Note: the PDK is modified. The flow below ran on IHP SG13G2 with a modified .lib file, in which the cells' delays, pin capacitances and power were randomly rescaled. The results are therefore not those of the original IHP SG13G2. The other PDK files (.lef, .gds, wire RC) are unchanged.

File: config.mk
export PLATFORM = ihp-sg13g2
export DESIGN_NAME = regfile_wb_arbiter
export DESIGN_NICKNAME = d
export VERILOG_FILES = /design/src/rtl/regfile_wb_arbiter.sv
export SDC_FILE = /design/constraint.sdc
export NUM_CORES = 1
export LEC_CHECK = 0
export BUFFER_PORTS_ARGS = -buffer_cell sg13g2_buf_4
export CAP_MARGIN = 20
export CELL_PAD_IN_SITES_DETAIL_PLACEMENT = 1
export CELL_PAD_IN_SITES_GLOBAL_PLACEMENT = 1
export CORE_MARGIN = 20
export CORE_UTILIZATION = 35
export CTS_CLUSTER_SIZE = 6
export DETAILED_ROUTE_END_ITERATION = 7
export HOLD_SLACK_MARGIN = 0.03
export LIB_FILES = /design/modified/sg13g2_stdcell_typ_1p20V_25C.lib
export PLACE_DENSITY = 0.74
export SYNTH_ARGS = -nofsm -noshare
export SYNTH_HDL_FRONTEND = slang
export SYNTH_SLANG_ARGS = --single-unit
export TNS_END_PERCENT = 100
File: constraint.sdc
create_clock -name clk -period 2.3 [get_ports clk]
set_input_delay 0.46 -clock clk [delete_from_list [all_inputs] [get_ports clk]]
set_output_delay 0.46 -clock clk [all_outputs]
set_load 0.05 [all_outputs]
File: src/rtl/regfile_wb_arbiter.sv
// Two-requester writeback arbiter for the register file write port.
// Each requester feeds a private FIFO; a round-robin arbiter issues at most
// one registered write per cycle and reports in-flight targets via pending_mask.
module regfile_wb_arbiter #(
  parameter int unsigned DEPTH  = 2,
  parameter int unsigned DATA_W = 32,
  parameter int unsigned ADDR_W = 4
) (
  input  logic                 clk,
  input  logic                 rst,
  input  logic                 flush,
  input  logic                 req0_valid,
  output logic                 req0_ready,
  input  logic [ADDR_W-1:0]    req0_addr,
  input  logic [DATA_W-1:0]    req0_data,
  input  logic                 req1_valid,
  output logic                 req1_ready,
  input  logic [ADDR_W-1:0]    req1_addr,
  input  logic [DATA_W-1:0]    req1_data,
  output logic                 wr_en,
  output logic [ADDR_W-1:0]    wr_addr,
  output logic [DATA_W-1:0]    wr_data,
  output logic [2**ADDR_W-1:0] pending_mask
);

  localparam int unsigned PTR_W = $clog2(DEPTH);

  typedef enum logic {
    GRANT_REQ0 = 1'b0,
    GRANT_REQ1 = 1'b1
  } grant_e;

  logic [1:0]        req_valid;
  logic [1:0]        req_ready;
  logic [1:0]        push;
  logic [1:0]        pop;
  logic [1:0]        empty;
  logic [1:0]        full;
  logic [ADDR_W-1:0] req_addr [2];
  logic [DATA_W-1:0] req_data [2];

  logic [ADDR_W-1:0] addr_mem_q [2][DEPTH];
  logic [DATA_W-1:0] data_mem_q [2][DEPTH];
  logic [PTR_W:0]    wr_ptr_q [2];
  logic [PTR_W:0]    wr_ptr_d [2];
  logic [PTR_W:0]    rd_ptr_q [2];
  logic [PTR_W:0]    rd_ptr_d [2];

  grant_e            last_grant_q, last_grant_d;
  logic              gsel;
  logic              wr_en_q, wr_en_d;
  logic [ADDR_W-1:0] wr_addr_q, wr_addr_d;
  logic [DATA_W-1:0] wr_data_q, wr_data_d;

  assign req_valid   = {req1_valid, req0_valid};
  assign req_addr[0] = req0_addr;
  assign req_addr[1] = req1_addr;
  assign req_data[0] = req0_data;
  assign req_data[1] = req1_data;

  assign req0_ready  = req_ready[0];
  assign req1_ready  = req_ready[1];
  assign wr_en       = wr_en_q;
  assign wr_addr     = wr_addr_q;
  assign wr_data     = wr_data_q;

  // FIFO status and accept decision; ready deliberately ignores a same-cycle pop
  always_comb begin
    for (int unsigned n = 0; n < 2; n++) begin
      empty[n]     = (wr_ptr_q[n] == rd_ptr_q[n]);
      full[n]      = (wr_ptr_q[n][PTR_W] != rd_ptr_q[n][PTR_W]) &&
                     (wr_ptr_q[n][PTR_W-1:0] == rd_ptr_q[n][PTR_W-1:0]);
      req_ready[n] = !full[n] && !flush;
      push[n]      = req_valid[n] && req_ready[n];
    end
  end

  // Round-robin grant over FIFO heads and next value of the write port
  always_comb begin
    pop          = '0;
    gsel         = 1'b0;
    last_grant_d = last_grant_q;
    wr_en_d      = 1'b0;
    wr_addr_d    = wr_addr_q;
    wr_data_d    = wr_data_q;
    if (!flush && (!empty[0] || !empty[1])) begin
      // With both heads valid the winner is the one not granted last time
      if (!empty[0] && !empty[1]) begin
        gsel = (last_grant_q == GRANT_REQ0);
      end else begin
        gsel = empty[0];
      end
      pop[gsel]    = 1'b1;
      wr_en_d      = 1'b1;
      wr_addr_d    = addr_mem_q[gsel][rd_ptr_q[gsel][PTR_W-1:0]];
      wr_data_d    = data_mem_q[gsel][rd_ptr_q[gsel][PTR_W-1:0]];
      last_grant_d = grant_e'(gsel);
    end
  end

  // Pointer advance; flush empties both FIFOs
  always_comb begin
    for (int unsigned n = 0; n < 2; n++) begin
      if (flush) begin
        wr_ptr_d[n] = '0;
        rd_ptr_d[n] = '0;
      end else begin
        wr_ptr_d[n] = wr_ptr_q[n] + (PTR_W+1)'(push[n]);
        rd_ptr_d[n] = rd_ptr_q[n] + (PTR_W+1)'(pop[n]);
      end
    end
  end

  // Registers targeted by any queued entry or by the write currently on the port
  always_comb begin
    logic [PTR_W:0]   occ;
    logic [PTR_W-1:0] idx;
    pending_mask = '0;
    occ          = '0;
    idx          = '0;
    for (int unsigned n = 0; n < 2; n++) begin
      occ = wr_ptr_q[n] - rd_ptr_q[n];
      for (int unsigned k = 0; k < DEPTH; k++) begin
        idx = rd_ptr_q[n][PTR_W-1:0] + PTR_W'(k);
        if ((PTR_W+1)'(k) < occ) begin
          pending_mask[addr_mem_q[n][idx]] = 1'b1;
        end
      end
    end
    if (wr_en_q) begin
      pending_mask[wr_addr_q] = 1'b1;
    end
  end

  // Control state; asynchronous reset drops all queued and in-flight writes
  always_ff @(posedge clk or negedge rst) begin
    if (!rst) begin
      for (int unsigned n = 0; n < 2; n++) begin
        wr_ptr_q[n] <= '0;
        rd_ptr_q[n] <= '0;
      end
      last_grant_q <= GRANT_REQ1;
      wr_en_q      <= 1'b0;
      wr_addr_q    <= '0;
      wr_data_q    <= '0;
    end else begin
      for (int unsigned n = 0; n < 2; n++) begin
        wr_ptr_q[n] <= wr_ptr_d[n];
        rd_ptr_q[n] <= rd_ptr_d[n];
      end
      last_grant_q <= last_grant_d;
      wr_en_q      <= wr_en_d;
      wr_addr_q    <= wr_addr_d;
      wr_data_q    <= wr_data_d;
    end
  end

  // FIFO storage; contents are only meaningful between the pointers
  always_ff @(posedge clk) begin
    for (int unsigned n = 0; n < 2; n++) begin
      if (push[n]) begin
        addr_mem_q[n][wr_ptr_q[n][PTR_W-1:0]] <= req_addr[n];
        data_mem_q[n][wr_ptr_q[n][PTR_W-1:0]] <= req_data[n];
      end
    end
  end

endmodule

File: ihp-sg13g2_excerpts/config.mk
# Excerpt of ihp-sg13g2/config.mk
# A value set with ?= is a default, which the design's own settings replace.
export DONT_USE_CELLS += \
sg13g2_lgcp_1 \
sg13g2_sighold \
sg13g2_slgcp_1 \
sg13g2_dfrbp_2
export IO_PLACER_V ?= Metal2
export IO_PLACER_H ?= Metal3
export MIN_ROUTING_LAYER    ?= Metal2
export MAX_ROUTING_LAYER    ?= Metal5
File: ihp-sg13g2_excerpts/tech.lef
# Excerpt of ihp-sg13g2/lef/sg13g2_tech.lef
LAYER Metal2
  TYPE ROUTING ;
  DIRECTION VERTICAL ;
  PITCH 0.48 ;
  WIDTH 0.20 ;
END Metal2
LAYER Metal3
  TYPE ROUTING ;
  DIRECTION HORIZONTAL ;
  PITCH 0.42 ;
  WIDTH 0.20 ;
END Metal3
LAYER Metal4
  TYPE ROUTING ;
  DIRECTION VERTICAL ;
  PITCH 0.48 ;
  WIDTH 0.20 ;
END Metal4
LAYER Metal5
  TYPE ROUTING ;
  DIRECTION HORIZONTAL ;
  PITCH 0.42 ;
  WIDTH 0.20 ;
END Metal5
# Excerpt of ihp-sg13g2/lef/sg13g2_stdcell.lef
SITE CoreSite
  CLASS CORE ;
  SIZE 0.48 BY 3.78 ;
END CoreSite
File: ihp-sg13g2_excerpts/setRC.tcl
# Excerpt of ihp-sg13g2/setRC.tcl
# Resistance in kohm and capacitance in pF, per um of wire. Final timing uses extracted values instead.
set_layer_rc -layer Metal2 -resistance 2.53519E-03 -capacitance 1.69121E-04
set_layer_rc -layer Metal3 -resistance 1.54329E-03 -capacitance 1.82832E-04
set_layer_rc -layer Metal4 -resistance 6.31424E-04 -capacitance 1.66454E-04
set_layer_rc -layer Metal5 -resistance 6.84051E-04 -capacitance 8.57431E-05
set_wire_rc -signal -resistance 2.07259E-03 -capacitance 1.73072E-04
set_wire_rc -clock -resistance 2.48603E-03 -capacitance 1.44812E-04
File: ihp-sg13g2_excerpts/modified/cells.lib
/* modified .lib: these are not the original PDK's values */
/* Excerpt of the modified library that the flow read. Cells: for some kinds of gate, the type with
   the most total area after synthesis of the first run. Some cells of the worst setup path after
   layout of the first run are included. Some of that path's arcs have their delay table, with only
   the index points near the path's slews and loads. Where several tables fit an arc's edges, the
   slowest sets its delay; tables that set no delay on this path are left out. The other tables are
   samples, cut to their first index points. Other cells, attributes and tables are omitted. */
/* /design/modified/sg13g2_stdcell_typ_1p20V_25C.lib (modified) */
library (sg13g2_stdcell_typ_1p20V_25C) {
  delay_model : table_lookup;
  capacitive_load_unit (1,pf);
  leakage_power_unit : "1pW";
  time_unit : "1ns";
  voltage_unit : "1V";
  nom_voltage : 1.2;
  power_lut_template (POWER_7x7ds1) {
    variable_1 : input_transition_time;
    variable_2 : total_output_net_capacitance;
  }
  lu_table_template (TIMING_DELAY_7x7ds1) {
    variable_1 : input_net_transition;
    variable_2 : total_output_net_capacitance;
  }
  power_lut_template (passive_POWER_7x1ds1) {
    variable_1 : input_transition_time;
  }
  cell (sg13g2_a21oi_1) {
    area : 9.072;
    cell_leakage_power : 111.043;
    pin (Y) {
      direction : "output";
      function : "!((A1*A2)+B1)";
    }
    pin (A1) {
      direction : "input";
      capacitance : 0.00301392;
      rise_capacitance : 0.00298592;
      fall_capacitance : 0.00304192;
    }
    pin (A2) {
      direction : "input";
      capacitance : 0.00304949;
      rise_capacitance : 0.00309582;
      fall_capacitance : 0.00300316;
    }
    pin (B1) {
      direction : "input";
      capacitance : 0.00287829;
      rise_capacitance : 0.0029488;
      fall_capacitance : 0.00280779;
    }
  }
  cell (sg13g2_a221oi_1) {
    area : 14.5152;
    pin (Y) {
      direction : "output";
      function : "!((A1*A2)+(B1*B2)+C1)";
      timing () {
        related_pin : "B2";
        timing_sense : negative_unate;
        timing_type : combinational;
        when : "(A1 * !A2 * B1 * !C1)";
        cell_rise (TIMING_DELAY_7x7ds1) {
          index_1 ("0.0966, 0.174, 0.3294");
          index_2 ("0.001, 0.0234");
          values ( \
            "0.181235, 0.448995", \
            "0.20946, 0.484574", \
            "0.252778, 0.553265" \
          );
        }
      }
    }
    pin (A1) {
      direction : "input";
      capacitance : 0.00296655;
      rise_capacitance : 0.00294125;
      fall_capacitance : 0.00299185;
    }
    pin (A2) {
      direction : "input";
      capacitance : 0.00300247;
      rise_capacitance : 0.00305076;
      fall_capacitance : 0.00295419;
    }
    pin (B1) {
      direction : "input";
      capacitance : 0.00292453;
      rise_capacitance : 0.00291621;
      fall_capacitance : 0.00293285;
    }
    pin (B2) {
      direction : "input";
      capacitance : 0.00302059;
      rise_capacitance : 0.00308525;
      fall_capacitance : 0.00295594;
    }
    pin (C1) {
      direction : "input";
      capacitance : 0.0028559;
      rise_capacitance : 0.00293337;
      fall_capacitance : 0.00277843;
    }
  }
  cell (sg13g2_and2_1) {
    area : 9.072;
    cell_leakage_power : 269.716;
    pin (X) {
      direction : "output";
      function : "(A*B)";
      timing () {
        related_pin : "A";
        timing_sense : positive_unate;
        timing_type : combinational;
        cell_rise (TIMING_DELAY_7x7ds1) {
          index_1 ("0.0186, 0.0966");
          index_2 ("0.001, 0.0234");
          values ( \
            "0.0643086, 0.13103", \
            "0.0955326, 0.163198" \
          );
        }
      }
    }
    pin (A) {
      direction : "input";
      capacitance : 0.00249171;
      rise_capacitance : 0.00249348;
      fall_capacitance : 0.00248993;
    }
    pin (B) {
      direction : "input";
      capacitance : 0.0024854;
      rise_capacitance : 0.00253771;
      fall_capacitance : 0.00243309;
    }
  }
  cell (sg13g2_buf_1) {
    area : 7.2576;
    cell_leakage_power : 125.761;
    pin (X) {
      direction : "output";
      function : "A";
      timing () {
        related_pin : "A";
        timing_sense : positive_unate;
        timing_type : combinational;
        cell_rise (TIMING_DELAY_7x7ds1) {
          index_1 ("0.0186, 0.0966, 0.174, 0.3294");
          index_2 ("0.001, 0.0234, 0.039");
          values ( \
            "0.0427428, 0.0991709, 0.136646", \
            "0.0713579, 0.128336, 0.165872", \
            "0.0892577, 0.14687, 0.184335", \
            "0.114301, 0.174325, 0.21172" \
          );
        }
      }
    }
    pin (A) {
      direction : "input";
      capacitance : 0.00185598;
      rise_capacitance : 0.00188004;
      fall_capacitance : 0.00183192;
    }
  }
  cell (sg13g2_dfrbpq_1) {
    area : 48.9888;
    cell_leakage_power : 525.831;
    pin (Q) {
      direction : "output";
      function : "IQ";
      timing () {
        related_pin : "CLK";
        timing_sense : non_unate;
        timing_type : rising_edge;
        cell_rise (TIMING_DELAY_7x7ds1) {
          index_1 ("0.0186, 0.0966");
          index_2 ("0.001, 0.0234, 0.039");
          values ( \
            "0.121923, 0.172814, 0.2066", \
            "0.151229, 0.202568, 0.236445" \
          );
        }
      }
    }
    pin (CLK) {
      direction : "input";
      capacitance : 0.00207726;
      rise_capacitance : 0.00222701;
      fall_capacitance : 0.00190255;
      internal_power () {
        rise_power (passive_POWER_7x1ds1) {
          index_1 ("0.0186, 0.0966, 0.174");
          values ( \
            "0.0143608, 0.0138587, 0.013893" \
          );
        }
      }
    }
    pin (D) {
      direction : "input";
      capacitance : 0.00106471;
      rise_capacitance : 0.00105715;
      fall_capacitance : 0.00107229;
    }
    pin (RESET_B) {
      direction : "input";
      capacitance : 0.00381499;
      rise_capacitance : 0.00382244;
      fall_capacitance : 0.00380879;
    }
    ff (IQ,IQN) {
      clear : "RESET_B'";
      clocked_on : "CLK";
      next_state : "D";
    }
  }
  cell (sg13g2_inv_1) {
    area : 5.4432;
    cell_leakage_power : 86.3144;
    pin (Y) {
      direction : "output";
      function : "!(A)";
      timing () {
        related_pin : "A";
        timing_sense : negative_unate;
        timing_type : combinational;
        cell_rise (TIMING_DELAY_7x7ds1) {
          index_1 ("0.0186, 0.0966, 0.174");
          index_2 ("0.001, 0.0234, 0.039");
          values ( \
            "0.0158348, 0.0653706, 0.0986655", \
            "0.0306717, 0.0980818, 0.132703", \
            "0.0380837, 0.123993, 0.162652" \
          );
        }
      }
    }
    pin (A) {
      direction : "input";
      capacitance : 0.00192119;
      rise_capacitance : 0.00195586;
      fall_capacitance : 0.00188653;
    }
  }
  cell (sg13g2_mux2_1) {
    area : 18.144;
    cell_leakage_power : 270.973;
    pin (X) {
      direction : "output";
      function : "(!S*A0)+(S*A1)";
      timing () {
        related_pin : "A0";
        timing_sense : positive_unate;
        timing_type : combinational;
        cell_rise (TIMING_DELAY_7x7ds1) {
          index_1 ("0.0186, 0.0966");
          index_2 ("0.001, 0.0234");
          values ( \
            "0.0925374, 0.175255", \
            "0.134134, 0.217242" \
          );
        }
      }
      internal_power () {
        related_pin : "S";
        rise_power (POWER_7x7ds1) {
          index_1 ("0.0186, 0.0966, 0.174");
          index_2 ("0.001, 0.0234, 0.039");
          values ( \
            "0.0132521, 0.0138078, 0.0138479", \
            "0.0131187, 0.0136462, 0.0137315", \
            "0.0130732, 0.0134973, 0.0135872" \
          );
        }
      }
    }
    pin (A0) {
      direction : "input";
      capacitance : 0.00191858;
      rise_capacitance : 0.00194788;
      fall_capacitance : 0.00188928;
    }
    pin (A1) {
      direction : "input";
      capacitance : 0.00199038;
      rise_capacitance : 0.00201956;
      fall_capacitance : 0.0019612;
    }
    pin (S) {
      direction : "input";
      capacitance : 0.00348471;
      rise_capacitance : 0.00351665;
      fall_capacitance : 0.00345278;
    }
  }
  cell (sg13g2_nand2_1) {
    area : 7.2576;
    cell_leakage_power : 105.619;
    pin (Y) {
      direction : "output";
      function : "!(A*B)";
    }
    pin (A) {
      direction : "input";
      capacitance : 0.00202015;
      rise_capacitance : 0.00204935;
      fall_capacitance : 0.00199095;
    }
    pin (B) {
      direction : "input";
      capacitance : 0.00208468;
      rise_capacitance : 0.00216722;
      fall_capacitance : 0.00200214;
    }
  }
  cell (sg13g2_nand3_1) {
    area : 9.072;
    pin (Y) {
      direction : "output";
      function : "!(A*B*C)";
      timing () {
        related_pin : "A";
        timing_sense : negative_unate;
        timing_type : combinational;
        cell_fall (TIMING_DELAY_7x7ds1) {
          index_1 ("0.174, 0.3294");
          index_2 ("0.001, 0.0234");
          values ( \
            "0.0727882, 0.21448", \
            "0.0919241, 0.264526" \
          );
        }
      }
    }
    pin (A) {
      direction : "input";
      capacitance : 0.00201584;
      rise_capacitance : 0.00204102;
      fall_capacitance : 0.00199066;
    }
    pin (B) {
      direction : "input";
      capacitance : 0.00210664;
      rise_capacitance : 0.00218044;
      fall_capacitance : 0.00203285;
    }
    pin (C) {
      direction : "input";
      capacitance : 0.00208542;
      rise_capacitance : 0.00217017;
      fall_capacitance : 0.00200066;
    }
  }
  cell (sg13g2_nor2b_1) {
    area : 9.072;
    cell_leakage_power : 214.926;
    pin (Y) {
      direction : "output";
      function : "!(A+!B_N)";
      timing () {
        related_pin : "A";
        timing_sense : negative_unate;
        timing_type : combinational;
        cell_rise (TIMING_DELAY_7x7ds1) {
          index_1 ("0.0186, 0.0966");
          index_2 ("0.001, 0.0234, 0.039");
          values ( \
            "0.0469783, 0.223557, 0.34348", \
            "0.077478, 0.270469, 0.390545" \
          );
        }
      }
    }
    pin (A) {
      direction : "input";
      capacitance : 0.00292348;
      rise_capacitance : 0.00299738;
      fall_capacitance : 0.00284958;
    }
    pin (B_N) {
      direction : "input";
      capacitance : 0.00226593;
      rise_capacitance : 0.00229613;
      fall_capacitance : 0.00223574;
    }
  }
  cell (sg13g2_o21ai_1) {
    area : 9.072;
    cell_leakage_power : 151.968;
    pin (Y) {
      direction : "output";
      function : "!((A1+A2)*B1)";
      timing () {
        related_pin : "A1";
        timing_sense : negative_unate;
        timing_type : combinational;
        cell_fall (TIMING_DELAY_7x7ds1) {
          index_1 ("0.0966, 0.174");
          index_2 ("0.001, 0.0234, 0.039");
          values ( \
            "0.100301, 0.24188, 0.331177", \
            "0.123144, 0.282628, 0.375453" \
          );
        }
      }
      internal_power () {
        related_pin : "B1";
        rise_power (POWER_7x7ds1) {
          index_1 ("0.0186, 0.0966");
          index_2 ("0.001, 0.0234, 0.039");
          values ( \
            "0.00189875, 0.00247455, 0.002466", \
            "0.0017268, 0.00220992, 0.00225361" \
          );
        }
      }
    }
    pin (A1) {
      direction : "input";
      capacitance : 0.0023938;
      rise_capacitance : 0.00245957;
      fall_capacitance : 0.00232803;
    }
    pin (A2) {
      direction : "input";
      capacitance : 0.00237183;
      rise_capacitance : 0.00250455;
      fall_capacitance : 0.0022391;
    }
    pin (B1) {
      direction : "input";
      capacitance : 0.00227884;
      rise_capacitance : 0.00234273;
      fall_capacitance : 0.00221494;
    }
  }
  cell (sg13g2_or2_1) {
    area : 9.072;
    cell_leakage_power : 219.449;
    pin (X) {
      direction : "output";
      function : "(A+B)";
      timing () {
        related_pin : "A";
        timing_sense : positive_unate;
        timing_type : combinational;
        cell_rise (TIMING_DELAY_7x7ds1) {
          index_1 ("0.0186, 0.0966");
          index_2 ("0.001, 0.0234, 0.039");
          values ( \
            "0.0597487, 0.129681, 0.17572", \
            "0.0991422, 0.16963, 0.215725" \
          );
        }
      }
    }
    pin (A) {
      direction : "input";
      capacitance : 0.00170344;
      rise_capacitance : 0.00169692;
      fall_capacitance : 0.00170995;
    }
    pin (B) {
      direction : "input";
      capacitance : 0.00158501;
      rise_capacitance : 0.00162078;
      fall_capacitance : 0.00154924;
    }
  }
  cell (sg13g2_tiehi) {
    area : 7.2576;
    cell_leakage_power : 63.8727;
    pin (L_HI) {
      direction : "output";
      function : "1";
    }
  }
  cell (sg13g2_xnor2_1) {
    area : 14.5152;
    cell_leakage_power : 272.674;
    pin (Y) {
      direction : "output";
      function : "!(A^B)";
      timing () {
        related_pin : "A";
        timing_sense : non_unate;
        timing_type : combinational;
        cell_rise (TIMING_DELAY_7x7ds1) {
          index_1 ("0.0186, 0.0966, 0.174");
          index_2 ("0.001, 0.0234, 0.039");
          values ( \
            "0.0484125, 0.165909, 0.245949", \
            "0.0729246, 0.194539, 0.274902", \
            "0.088152, 0.219267, 0.300324" \
          );
        }
      }
    }
    pin (A) {
      direction : "input";
      capacitance : 0.00539692;
      rise_capacitance : 0.00542878;
      fall_capacitance : 0.00536506;
    }
    pin (B) {
      direction : "input";
      capacitance : 0.00488478;
      rise_capacitance : 0.00490523;
      fall_capacitance : 0.00486433;
    }
  }
}
# results with the modified .lib
---- After elaboration in Yosys (flattened, before gate mapping) ----
Memories as Yosys holds them, arrays and structs flattened.
Index checks and enable logic that the tools add are counted.
storage, ports and cells
  register bits ........................... 46
  RAM bits ................................ 144
  bits of input ports ..................... 77
  output and inout bits ................... 55
  logic and storage cells ................. 145
  memories kept ........................... 2
memory list
  name        words  bits a word  read ports  clocked after memory_dff  write ports  line  text
  data_mem_q  2      64           1           0                         2            43    logic [DATA_W-1:0] data_mem_q [2][DEPTH];
  addr_mem_q  2      8            3           0                         2            42    logic [ADDR_W-1:0] addr_mem_q [2][DEPTH];
operators by class
  $add $sub $neg .......................... 8
  order comparisons ....................... 26
  eq/ne operators ......................... 6
  multiplexer cells ....................... 60
  bitwise logic cells ..................... 13
  reduce and logical (&&, ||, !) cells .... 22
operator list
  kind                                                                number
  two-way mux 32 bit                                                  5
  two-way mux 64 bit                                                  2
  two-way mux 16 bit                                                  5
  two-way mux 4 bit                                                   17
  demux 32 bit (select 1 bit)                                         2
  bitwise OR 16 bit                                                   4
  < comparator 4 x 5 -> 1 bit (second input constant)                 5
  demux 1 bit (select 4 bit)                                          5
  greater-or-equal comparator 4 x 1 -> 1 bit (second input constant)  5
  greater-or-equal comparator 2 bit (second input constant)           8
  logical AND 1 bit                                                   16
  two-way mux 8 bit                                                   2
  NOT 1 -> 2 bit                                                      8
  two-way mux 1 bit                                                   14
  two-way mux 2 bit                                                   5
  adder 2 x 1 -> 2 bit                                                4
  demux 4 bit (select 1 bit)                                          2
  < comparator 1 x 2 -> 1 bit (first input constant)                  4
  zero test 1 bit                                                     5
  == test 2 bit                                                       2
  < comparator 2 x 1 -> 1 bit (second input constant)                 2
  subtractor 2 bit                                                    2
  adder 1 bit (second input constant)                                 2
  == test 1 bit                                                       2
  6 further kinds                                                     7

---- Longest topological paths before layout ----
Gate-level depths: netlist of the first run.
  depth in word-level cells ............... 17
  mapped depth ............................ 10
  mapped depth without buffers ............ 5

---- Worst setup path before layout of the first run ----
Ideal clock, no wire load.
  path kind ............................... register -> output
  from .................................... register wr_ptr_q[1] (netlist bit)
  to ...................................... output port pending_mask[7]
  arrival ................................. 1.246 ns
  data required time ...................... 1.840 ns
  setup slack ............................. 0.594 ns
  stages on the path, launching flop included .. 6
  buffers on the path ..................... 0
  path through ............................ dfrbpq_1 xnor2_1 a21o_1 a21oi_2 a221oi_1 nand3_1
on the way
  word-level cells in the longest chain between the ends .. 7
  elaborated cells on any way between the ends .. 8
  classes of those cells .................. add/sub (1); order compare (2); mux (3); bitwise (2)
ends and longest elaborated chain
  item                             line  text
  start, declared                  44    logic [PTR_W:0] wr_ptr_q [2];
  start signal, assigned by index  148   wr_ptr_q[n] <= wr_ptr_d[n];
  subtractor 2 bit (*)             122   occ = wr_ptr_q[n] - rd_ptr_q[n];
  < comparator 1 x 2 -> 1 bit      125   if ((PTR_W+1)'(k) < occ) begin
  two-way mux 16 bit               125
  bitwise OR 16 bit (no line)      --
  two-way mux 16 bit (*)           125
  bitwise OR 16 bit (no line)      --
  two-way mux 16 bit (*)           130   if (wr_en_q) begin
  end, declared                    23    output logic [2**ADDR_W-1:0] pending_mask
Every way passes the cells marked *; elsewhere a longest branch is shown, timed or not.

---- Worst setup path in the final report of the first run ----
  from .................................... register rd_ptr_q[2] (netlist bit)
  to ...................................... output port pending_mask[4]
on the way
  word-level cells in the longest chain between the ends .. 17
  elaborated cells on any way between the ends .. 31
  classes of those cells .................. add/sub (2); order compare (6); mux (15); bitwise (6); reduce/logical (2)
ends and longest elaborated chain
  item                                                                                   line      text
  start, declared                                                                        46        logic [PTR_W:0] rd_ptr_q [2];
  start signal, assigned by index                                                        149       rd_ptr_q[n] <= rd_ptr_d[n];
  adder 1 bit or NOT 1 -> 2 bit (tied branches)                                          124, 126
  NOT 1 -> 2 bit (implied by the code) or two-way mux 4 bit (tied branches)              126       pending_mask[addr_mem_q[n][idx]] = 1'b1;
  two-way mux 4 bit (implied by the code) (2 in series)                                  126
  two-way mux 4 bit (implied by the code) (tied with other cells)                        126
  < comparator 4 x 5 -> 1 bit (implied by the code) (tied with other cells)              126
  logical AND 1 bit (implied by the code) or two-way mux 1 bit (tied branches)           126
  two-way mux 1 bit (implied by the code) or demux 1 bit (select 4 bit) (tied branches)  126
  demux 1 bit (select 4 bit) or two-way mux 16 bit (tied branches)                       126, 125
  bitwise OR 16 bit (no line)                                                            --
  two-way mux 16 bit (*)                                                                 125
  bitwise OR 16 bit (no line)                                                            --
  two-way mux 16 bit (*)                                                                 125
  bitwise OR 16 bit (no line)                                                            --
  two-way mux 16 bit (*)                                                                 125
  bitwise OR 16 bit (no line)                                                            --
  two-way mux 16 bit (*)                                                                 130
Every way passes the cells marked *; elsewhere a longest branch is shown, timed or not. The select of a mux whose other input is x is not followed.

---- The excerpt's cells in the synthesized netlist of the first run ----
instances and area
  cell type         number  area of all instances (um^2)
  dfrbpq_1          190     9307.9
  mux2_1            180     3265.9
  o21ai_1           73      662.3
  a21oi_1           68      616.9
  nand2_1           61      442.7
  nand3_1           47      426.4
  buf_1             56      406.4
  nor2b_1           38      344.7
  and2_1            30      272.2
  a221oi_1          17      246.8
  xnor2_1           10      145.2
  inv_1             11      59.9
  or2_1             3       27.2
  tiehi             1       7.3
  other types (16)  120     1300.8
  total             905     17532.5

---- Worst setup path after layout of the first run, arc by arc ----
Loads are pin plus wire capacitance. Wire resistance can move a delay away from a plain table lookup.
start of the path
  path kind ............................... register -> output
  clock arrival at the launching flip-flop .. 0.2867 ns
arc by arc
  cell type  pins    edges       input wire delay (ns)  input slew (ns)  load capacitance (pF)  arc delay (ns)  output arrival (ns)
  dfrbpq_1   CLK->Q  rise->rise  0.0000                 0.0209           0.0109                 0.1452          0.4319
  buf_1      A->X    rise->rise  0.0001                 0.0417           0.0265                 0.1151          0.5470
  buf_1      A->X    rise->rise  0.0002                 0.0979           0.0312                 0.1470          0.6943
  buf_1      A->X    rise->rise  0.0006                 0.1143           0.0285                 0.1447          0.8395
  o21ai_1    A1->Y   rise->fall  0.0003                 0.1052           0.0268                 0.2654          1.1053
  a221oi_1   B2->Y   fall->rise  0.0006                 0.2345           0.0050                 0.2775          1.3834
  nand3_1    A->Y    rise->fall  0.0000                 0.1965           0.0056                 0.1057          1.4891
  buf_4      A->X    fall->fall  0.0001                 0.0815           0.0554                 0.1118          1.6009
at the end point
  arrival ................................. 1.6020 ns
  data required time ...................... 1.8400 ns
  setup slack ............................. 0.2380 ns

# results with the modified .lib
==> flow_summary.toml, run 1 <==
[routing]
wl_metal4_um = 600
vias = 7052
drt_wl_total_mm = 37.7
wl_metal3_mm = 16.7
wl_per_cell_um = 30.6
via_per_inst = 5.72
final_antenna_net_count = 0
top_layer = "Metal4"
drt_iter0_drc = 239
dr.pass1.iters = 4
wl_metal2_mm = 20.4
drc_errors = 0

[pwr]
p_seq_frac = 0.502
p_sw_mw = 3.71
swShare = 0.214
internal_power_mw = 13.6
leakage_nw = 1930
ir_drop_mv = 10.5
p_comb_frac = 0.297
power_density_mw_per_mm2 = 793
clkPwrFrac = 0.201

[floorplanning]
design.core.area_mm2 = 0.0489
ios = 132
start_util = 0.358
rows = 58
fp.dieH_um = 264
die_area_mm2 = 0.0696
die_w_um = 264
nWellTaps = 0

[global_routing]
grt_pass1_vias = 8036
grt_usage = 0.0722
antenna_found_initial = 0
grt_start_max_net_pins = 17
grt_first_pass_wirelength_mm = 57.2
grt_overflow = 0

[sta]
fin_crit_sh = 0.897
finalCriticalPeriod_ns = 2.06
drv_fanout = 1
rsz0062_at_grt = "false"
fmax_mhz = 485
skew_ns = 0.00772
final-max-slew-violation-count = 0
setup_tns_ns = 0
tightest_slew_ns = 0.477
slew_headroom = 0.810
setup_viol = 0
hold_viol_final = 0

[setup_path]
rr_endpoint = "wr_data[18]"
worstSetupPathType = "reg2out"
cp_max_fo = 8
critPathLaunchType = "register"
r2r_cells = 9
worstPathRequired_ns = 1.84
worstSetupEndpointType = "output pin"
r2r_start = "wr_ptr_q[0]"
cp.arrival_ns = 1.60
r2r_setup_slack_ns = 0.57
crit_start = "rd_ptr_q[2]"

[clocking]
cts_root_buf = "buf_8"
path_clk_slew_ns = 0.02
cts_buffers = 49
cts_setup_buffers = 0
clkLatencyLatePin_ns = 0.29
h-tree-depth = 5
cts-resized-gates = 0
clockBufferDepth = 3
cts.sinks = 190
cts_hold_buffers = 0
tritoncts = "done"

[yosys]
synth_top_cell_by_area = "dfrbpq_1"
synth_cell_types = 30
synthCells = 905
synth_top_area_frac = 0.531
seq_area_frac_synth = 0.531
synth_area_mm2 = 0.0175
synth.area.top_cells = "dfrbpq_1 (53%), mux2_1 (19%), o21ai_1 (3.8%)"
yosys_warnings = 1
ys_ff_latch = 190
syn_avg_cell_area_um2 = 19.4

[min_path]
whs_endpoint = "wr_data[3]"
worstHoldPathType = "reg2reg"
hold_start = "wr_data[3]"
whs_path_depth = 2

[cells_and_area]
design_area_mm2 = 0.0218
layout.nets = 1309
drive_above_1_share = 0.155
fillerInstances = 3210
final_util = 0.446
area.growth.synth_to_final_pct = 24.6
antenna_cells = 0

[run_status]
status = "finished, violations left"
violations = "fanout limit"

[placement]
io_buffers = 131
placed_cell_area_mm2 = 0.0203
dp_hpwl_mm = 30.2
place.gp.congestion = 0.511

[job]
drv_cap = 0
==> sequential cells by signal, indices dropped and copies added (netlist names) <==
register,count
data_mem_q,128
wr_data,32
addr_mem_q,16
rd_ptr_q,4
wr_addr,4
wr_ptr_q,4
last_grant_q,1
wr_en,1
==> kinds of logic after synthesis <==
family,synth area share
compound gates,0.0974
xor+xnor,0.0108
buf+inv,0.0463
flops,0.531
mux,0.186
other cells,0.000414
simple gates,0.128
==> through the flow <==
stage	std cells	total power [mW]	worst slack, ns	hold slack (ns)
2_1_floorplan	1048	12.5	0.594	0.214
3_3_place_gp	1181	13.8	0.380	0.224
3_5_place_dp	1181	13.9	0.402	0.234
4_1_cts	1232	17.4	0.214	0.239
5_1_grt	1232	18.0	0.0846	0.247
6_report	1232	17.3	0.238	0.236
==> worst max-delay path by stage <==
stage	slack, ns	cells after the start	to
after CTS	0.21	6	pending_mask[4]
after global placement	0.38	8	data_mem_q[1][48]
final	0.24	7	pending_mask[4]
after global routing	0.08	8	pending_mask[7]
after detailed placement	0.40	8	data_mem_q[1][52]
after floorplan	0.59	5	pending_mask[7]
==> worst max-delay path, cell delays in order (launching register included) <==
cell and delay (ns):
dfrbpq_1 0.15, buf_1 0.12, buf_1 0.15, buf_1 0.14, o21ai_1 0.27, a221oi_1 0.28, nand3_1 0.11, buf_4 0.11
==> cell usage after synthesis (all sizes together) <==
cell      n
a21o      8
a21oi    72
a221oi   17
a22oi     2
and2     30
buf      80
dfrbpq  190
inv      11
mux2    180
nand2    63
nand2b   29
nand3    47
nand3b   12
nand4     1
nor2     26
nor2b    38
nor3      6
o21ai    73
or2       3
or3       2
or4       1
tiehi     1
xnor2    10
xor2      3
==> power by group through the flow <==
| stage | Clock, mW | Sequential [mW] | Combinational (mW) |
|---|---|---|---|
| floorplan | 0 | 8.97 | 3.55 |
| global placement | 0 | 8.70 | 5.07 |
| detailed placement | 0 | 8.75 | 5.17 |
| CTS | 3.52 | 8.71 | 5.19 |
| global route | 3.66 | 8.81 | 5.57 |
| finish | 3.48 | 8.69 | 5.15 |
==> layer usage <==
layer | GRT usage | up-vias
Metal1 | - | 3808
Metal4 | 0.000500 | 0
Metal5 | 0 | -
Metal3 | 0.116 | 95
Metal2 | 0.179 | 3149
==> cell usage in the layout, fill, tap and decap left out, drive strengths merged, types with 10 or more instances in the layout <==
cell type and instances:
nand2 63, tiehi 144, o21ai 73, inv 11, xnor2 10, dfrbpq 190, and2 30, mux2 180
a221oi 17, a21oi 72, nand3b 12, nor2 26, buf 264, nand2b 29, nor2b 38, nand3 47
==> cell type report <==
cell class	instances	area, um2	area share
sequential	190	9310	0.426
multi-input combinational	623	7410	0.339
timing repair buffer	213	2500	0.115
clock buffer	51	1520	0.0697
tie	144	1050	0.0478
inverter	11	59.9	0.00274
Power figures use the tool's default switching activity.
==> run 2: changes to the inputs <==
--- a/config.mk
+++ b/config.mk
@@ -16,6 +16,7 @@
 export HOLD_SLACK_MARGIN = 0.03
 export LIB_FILES = /design/modified/sg13g2_stdcell_typ_1p20V_25C.lib
 export PLACE_DENSITY = 0.74
+export RECOVER_POWER = 25
 export SYNTH_ARGS = -nofsm -noshare
 export SYNTH_HDL_FRONTEND = slang
 export SYNTH_SLANG_ARGS = --single-unit
# results with the modified .lib
==> run 2 against run 1 <==
Effect of this change: clock power about the same; design area down 0.90%; largest power group unchanged; routed wire length increased by 0.14%; worst setup slack lost 0.0035 ns; register-to-register slack about the same; maximum frequency is 0.17% lower; the flow still finishes with violations (fanout limit); sequential share of layout area is 0.39 points higher; hold slack got worse by 0.0026 ns; global-route usage is the same; utilization fell by 0.40 points; die area did not move.
==> flow_summary.toml, run 2 (same netlist as run 1, synthesis figures left out) <==
[run_status]
status = "finished, violations left"
violations = "fanout limit"

[setup_path]
critPathLaunchType = "register"
worstPathRequired_ns = 1.84
worstSetupPathType = "reg2out"
r2r_start = "wr_ptr_q[0]"
cp_max_fo = 8
cp.arrival_ns = 1.61
crit_start = "wr_ptr_q[1]"
worstSetupEndpointType = "output pin"

[sta]
drv_fanout = 1
rsz0062_at_grt = "false"
skew_ns = 0.00785
fmax_mhz = 484
tightest_slew_ns = 0.465
slew_headroom = 0.815
fin_crit_sh = 0.898
finalCriticalPeriod_ns = 2.07
final-max-slew-violation-count = 0
hold_viol_final = 0
setup_ws_ns = 0.234
holdWs_ns = 0.233
setup_tns_ns = 0
setup_viol = 0

[routing]
drt_iter0_drc = 252
wl_metal3_mm = 16.8
final_antenna_net_count = 0
drt_wl_total_mm = 37.8
drc_errors = 0
via_per_inst = 5.76
dr.pass1.iters = 4
wl_metal4_um = 423
vias = 7099
wl_per_cell_um = 30.6
wl_metal2_mm = 20.5

[placement]
place.gp.congestion = 0.511
io_buffers = 131
dp_hpwl_mm = 30.2
dp_worst_setup_slack_ns = 0.402

[pwr]
leakage_nw = 1930
power_density_mw_per_mm2 = 792
ir_drop_mv = 10.5

[floorplanning]
die_area_mm2 = 0.0696
design.core.area_mm2 = 0.0489
die_w_um = 264
rows = 58
nWellTaps = 0
fp.dieH_um = 264
ios = 132
start_util = 0.358

[clocking]
cts_root_buf = "buf_8"
tritoncts = "done"
h-tree-depth = 5
cts-resized-gates = 0
clockBufferDepth = 3
cts_setup_buffers = 0
path_clk_slew_ns = 0.02
clkLatencyLatePin_ns = 0.29
cts_buffers = 49
cts.sinks = 190
cts_hold_buffers = 0

[global_routing]
grt_pass1_vias = 8036
grt_overflow = 0
grt_start_max_net_pins = 17
antenna_found_initial = 0
grt_first_pass_wirelength_mm = 57.2
grt_usage = 0.0722

[cells_and_area]
layout.nets = 1309
largest_reg_flops = 128
drive_above_1_share = 0.133
antenna_cells = 0
area.growth.synth_to_final_pct = 23.5
layout_common_cells = "dfrbpq_1 (190), mux2_1 (180), tiehi (144)"
final_common_cell = "dfrbpq_1"

[min_path]
hold_start = "wr_data[1]"
worstHoldPathType = "reg2reg"

[job]
drv_cap = 0
==> run 2: critical path: stages, from the launching register on <==
cell and delay, ns:
dfrbpq_1 0.17, xnor2_1 0.23, a21o_1 0.28, a21oi_2 0.16, a221oi_1 0.27, nand3_1 0.11
buf_4 0.11
==> run 2: path summary, 6_finish.rpt <==
path | cells after the start | slack [ns] | end
setup reg to reg | 9 | 0.57 | wr_data[18]
hold reg to reg | 2 | 0.23 | wr_data[1]
min in group asynchronous | 1 | 0.49 | wr_data[12]
setup / recovery | 6 | 0.23 | pending_mask[7]
max in group asynchronous | 3 | 1.40 | wr_data[24]
hold / removal | 2 | 0.23 | wr_data[1]
==> run 2: through the flow <==
| step | power, mW | std cells | util | cell area (um2) |
|---|---|---|---|---|
| floorplan | 12.5 | 1048 | - | 18600 |
| global placement | 13.8 | 1181 | 0.415 | 20300 |
| detailed placement | 13.9 | 1181 | 0.415 | 20300 |
| CTS | 17.4 | 1232 | 0.446 | 21800 |
| global route | 17.9 | 1232 | 0.442 | 21600 |
| finish | 17.1 | 1232 | 0.442 | 21600 |
==> run 2: layer usage <==
metal / global-route usage / part of all wire
Metal2: 0.179 / 0.54
Metal3: 0.116 / 0.45
Metal4: 0.000500 / 0.011
Metal5: 0 / 0.00040
==> run 2: area by class of cell <==
class,instances,area (um2)
clock buffers,51,1520
fillers,3229,27300
inverters,11,59.9
multi-input cells,623,7410
flip-flops and latches,190,9310
tie cells,144,1050
repair buffers,213,2310
==> run 2: where the power goes <==
part | internal (mW) | switching [mW] | total [mW]
combinational | 2.64 | 2.34 | 4.99
clock | 2.59 | 0.888 | 3.48
sequential | 8.20 | 0.475 | 8.68
==> run 3: changes to the inputs <==
==> constraint.sdc (replaced) <==
create_clock -name clk -period 2.2 [get_ports clk]
set_input_delay 0.44 -clock clk [delete_from_list [all_inputs] [get_ports clk]]
set_output_delay 0.44 -clock clk [all_outputs]
set_load 0.05 [all_outputs]
# results with the modified .lib
==> run 3 against run 2 <==
Effect of this change: critical path depth rose by 2; via count rose by 1.2%; die area is the same; non-clock buffer count increased by 16; hold slack lost 0.00098 ns; critical path type unchanged; the flow still finishes with violations (fanout limit).
==> flow_summary.toml, run 3 (same netlist as run 1, synthesis figures left out) <==
[run_status]
status = "finished, violations left"
violations = "fanout limit"

[floorplanning]
die_w_um = 264
fp.dieH_um = 264
die_area_mm2 = 0.0696
ios = 132
design.core.area_mm2 = 0.0489
nWellTaps = 0
start_util = 0.358
rows = 58

[sta]
drv_fanout = 1
setup_tns_ns = 0
slew_headroom = 0.812
fmax_mhz = 493
finalCriticalPeriod_ns = 2.03
hold_viol_final = 0
skew_ns = 0.00713
setup_viol = 0
final-max-slew-violation-count = 0
fin_crit_sh = 0.923
rsz0062_at_grt = "false"
tightest_slew_ns = 0.471

[cells_and_area]
antenna_cells = 0
design_area_mm2 = 0.0218
largest_reg_flops = 128
final_common_cell = "dfrbpq_1"
drive_above_1_share = 0.139
finalNonFillerCells = 1248
final_util = 0.445
layout_common_cells = "dfrbpq_1 (190), mux2_1 (180), tiehi (144)"
area.growth.synth_to_final_pct = 24.3
layout.nets = 1325

[min_path]
whs_path_depth = 2
hold_start = "wr_data[3]"
whs_endpoint = "wr_data[3]"
worstHoldPathType = "reg2reg"

[clocking]
clkLatencyLatePin_ns = 0.29
h-tree-depth = 5
path_clk_slew_ns = 0.02
cts_root_buf = "buf_8"
cts_hold_buffers = 0
clockBufferDepth = 3
cts.sinks = 190
tritoncts = "done"
cts_buffers = 49

[setup_path]
worstSetupPathType = "reg2out"
r2r_setup_slack_ns = 0.68
critPathLaunchType = "register"
cp.arrival_ns = 1.59
cp_max_fo = 8
worstPathRequired_ns = 1.76
rr_endpoint = "wr_data[26]"
r2r_cells = 8
worstSetupEndpointType = "output pin"
r2r_start = "wr_ptr_q[1]"

[global_routing]
grt_start_max_net_pins = 17
grt_pass1_vias = 8044
grt_overflow = 0
grt_usage = 0.0732
antenna_found_initial = 0
grt_first_pass_wirelength_mm = 58.2

[placement]
placed_cells = 1188
dp_hpwl_mm = 30.6
io_buffers = 131
place.gp.congestion = 0.520
placed_cell_area_mm2 = 0.0204

[routing]
via_per_inst = 5.76
drt_iter0_drc = 322
final_antenna_net_count = 0
drc_errors = 0
drt_wl_total_mm = 38.3
dr.pass1.iters = 4
wl_per_cell_um = 30.7
vias = 7183

[pwr]
ir_drop_mv = 12.4
power_density_mw_per_mm2 = 827
leakage_nw = 1920
power_mw = 18.0

[job]
drv_cap = 0
==> run 3: layout make-up <==
cell class | count | area [um2]
inverter | 11 | 59.9
timing repair buffer | 229 | 2440
multi-input combinational | 623 | 7410
tie | 144 | 1050
fill | 3249 | 27100
sequential | 190 | 9310
clock buffer | 51 | 1520
==> run 3: worst max-delay path by stage <==
stage,start,slack (ns),cells past startpoint,endpoint
2_1_floorplan,wr_ptr_q[1],0.51,5,pending_mask[7]
3_3_place_gp,rd_ptr_q[2],0.46,9,pending_mask[9]
3_5_place_dp,rd_ptr_q[2],0.42,9,pending_mask[9]
4_1_cts,rd_ptr_q[2],0.10,9,pending_mask[9]
5_1_grt,rd_ptr_q[2],0.004,8,pending_mask[2]
6_report,rd_ptr_q[2],0.17,8,pending_mask[2]
==> run 3: report_power, final <==
| group | switching [mW] | internal, mW |
|---|---|---|
| Sequential | 0.512 | 8.58 |
| Combinational | 2.49 | 2.81 |
| Clock | 0.930 | 2.71 |
| Total | 3.93 | 14.1 |
==> run 3: critical path, cell delays in order, from the launching register on <==
cell and delay [ns]:
dfrbpq_1 0.19, buf_2 0.11, buf_1 0.11, buf_1 0.13
a21oi_1 0.20, a221oi_1 0.10, o21ai_1 0.21, nand3_1 0.13
buf_4 0.12
==> run 3: layer usage <==
layer,vias to the layer above,global-route usage,wire (um)
Metal1,3847,-,-
Metal2,3267,0.178,20600
Metal3,69,0.120,17300
Metal4,0,0,455
Metal5,-,0,0
==> run 3: per-stage QoR <==
stage                     setup WS (ns)  hold slack (ns)
after floorplan                   0.514            0.214
after detailed placement          0.419            0.232
after CTS                         0.102            0.237
after global placement            0.460            0.226
final                             0.170            0.233
after global routing            0.00368            0.251
==> run 3: timing repair <==
| item | CTS | global route |
|---|---|---|
| resized for setup | 0 | 2 |
| setup buffers | 0 | 9 |
| setup endpoints to repair | 0 | 13 |
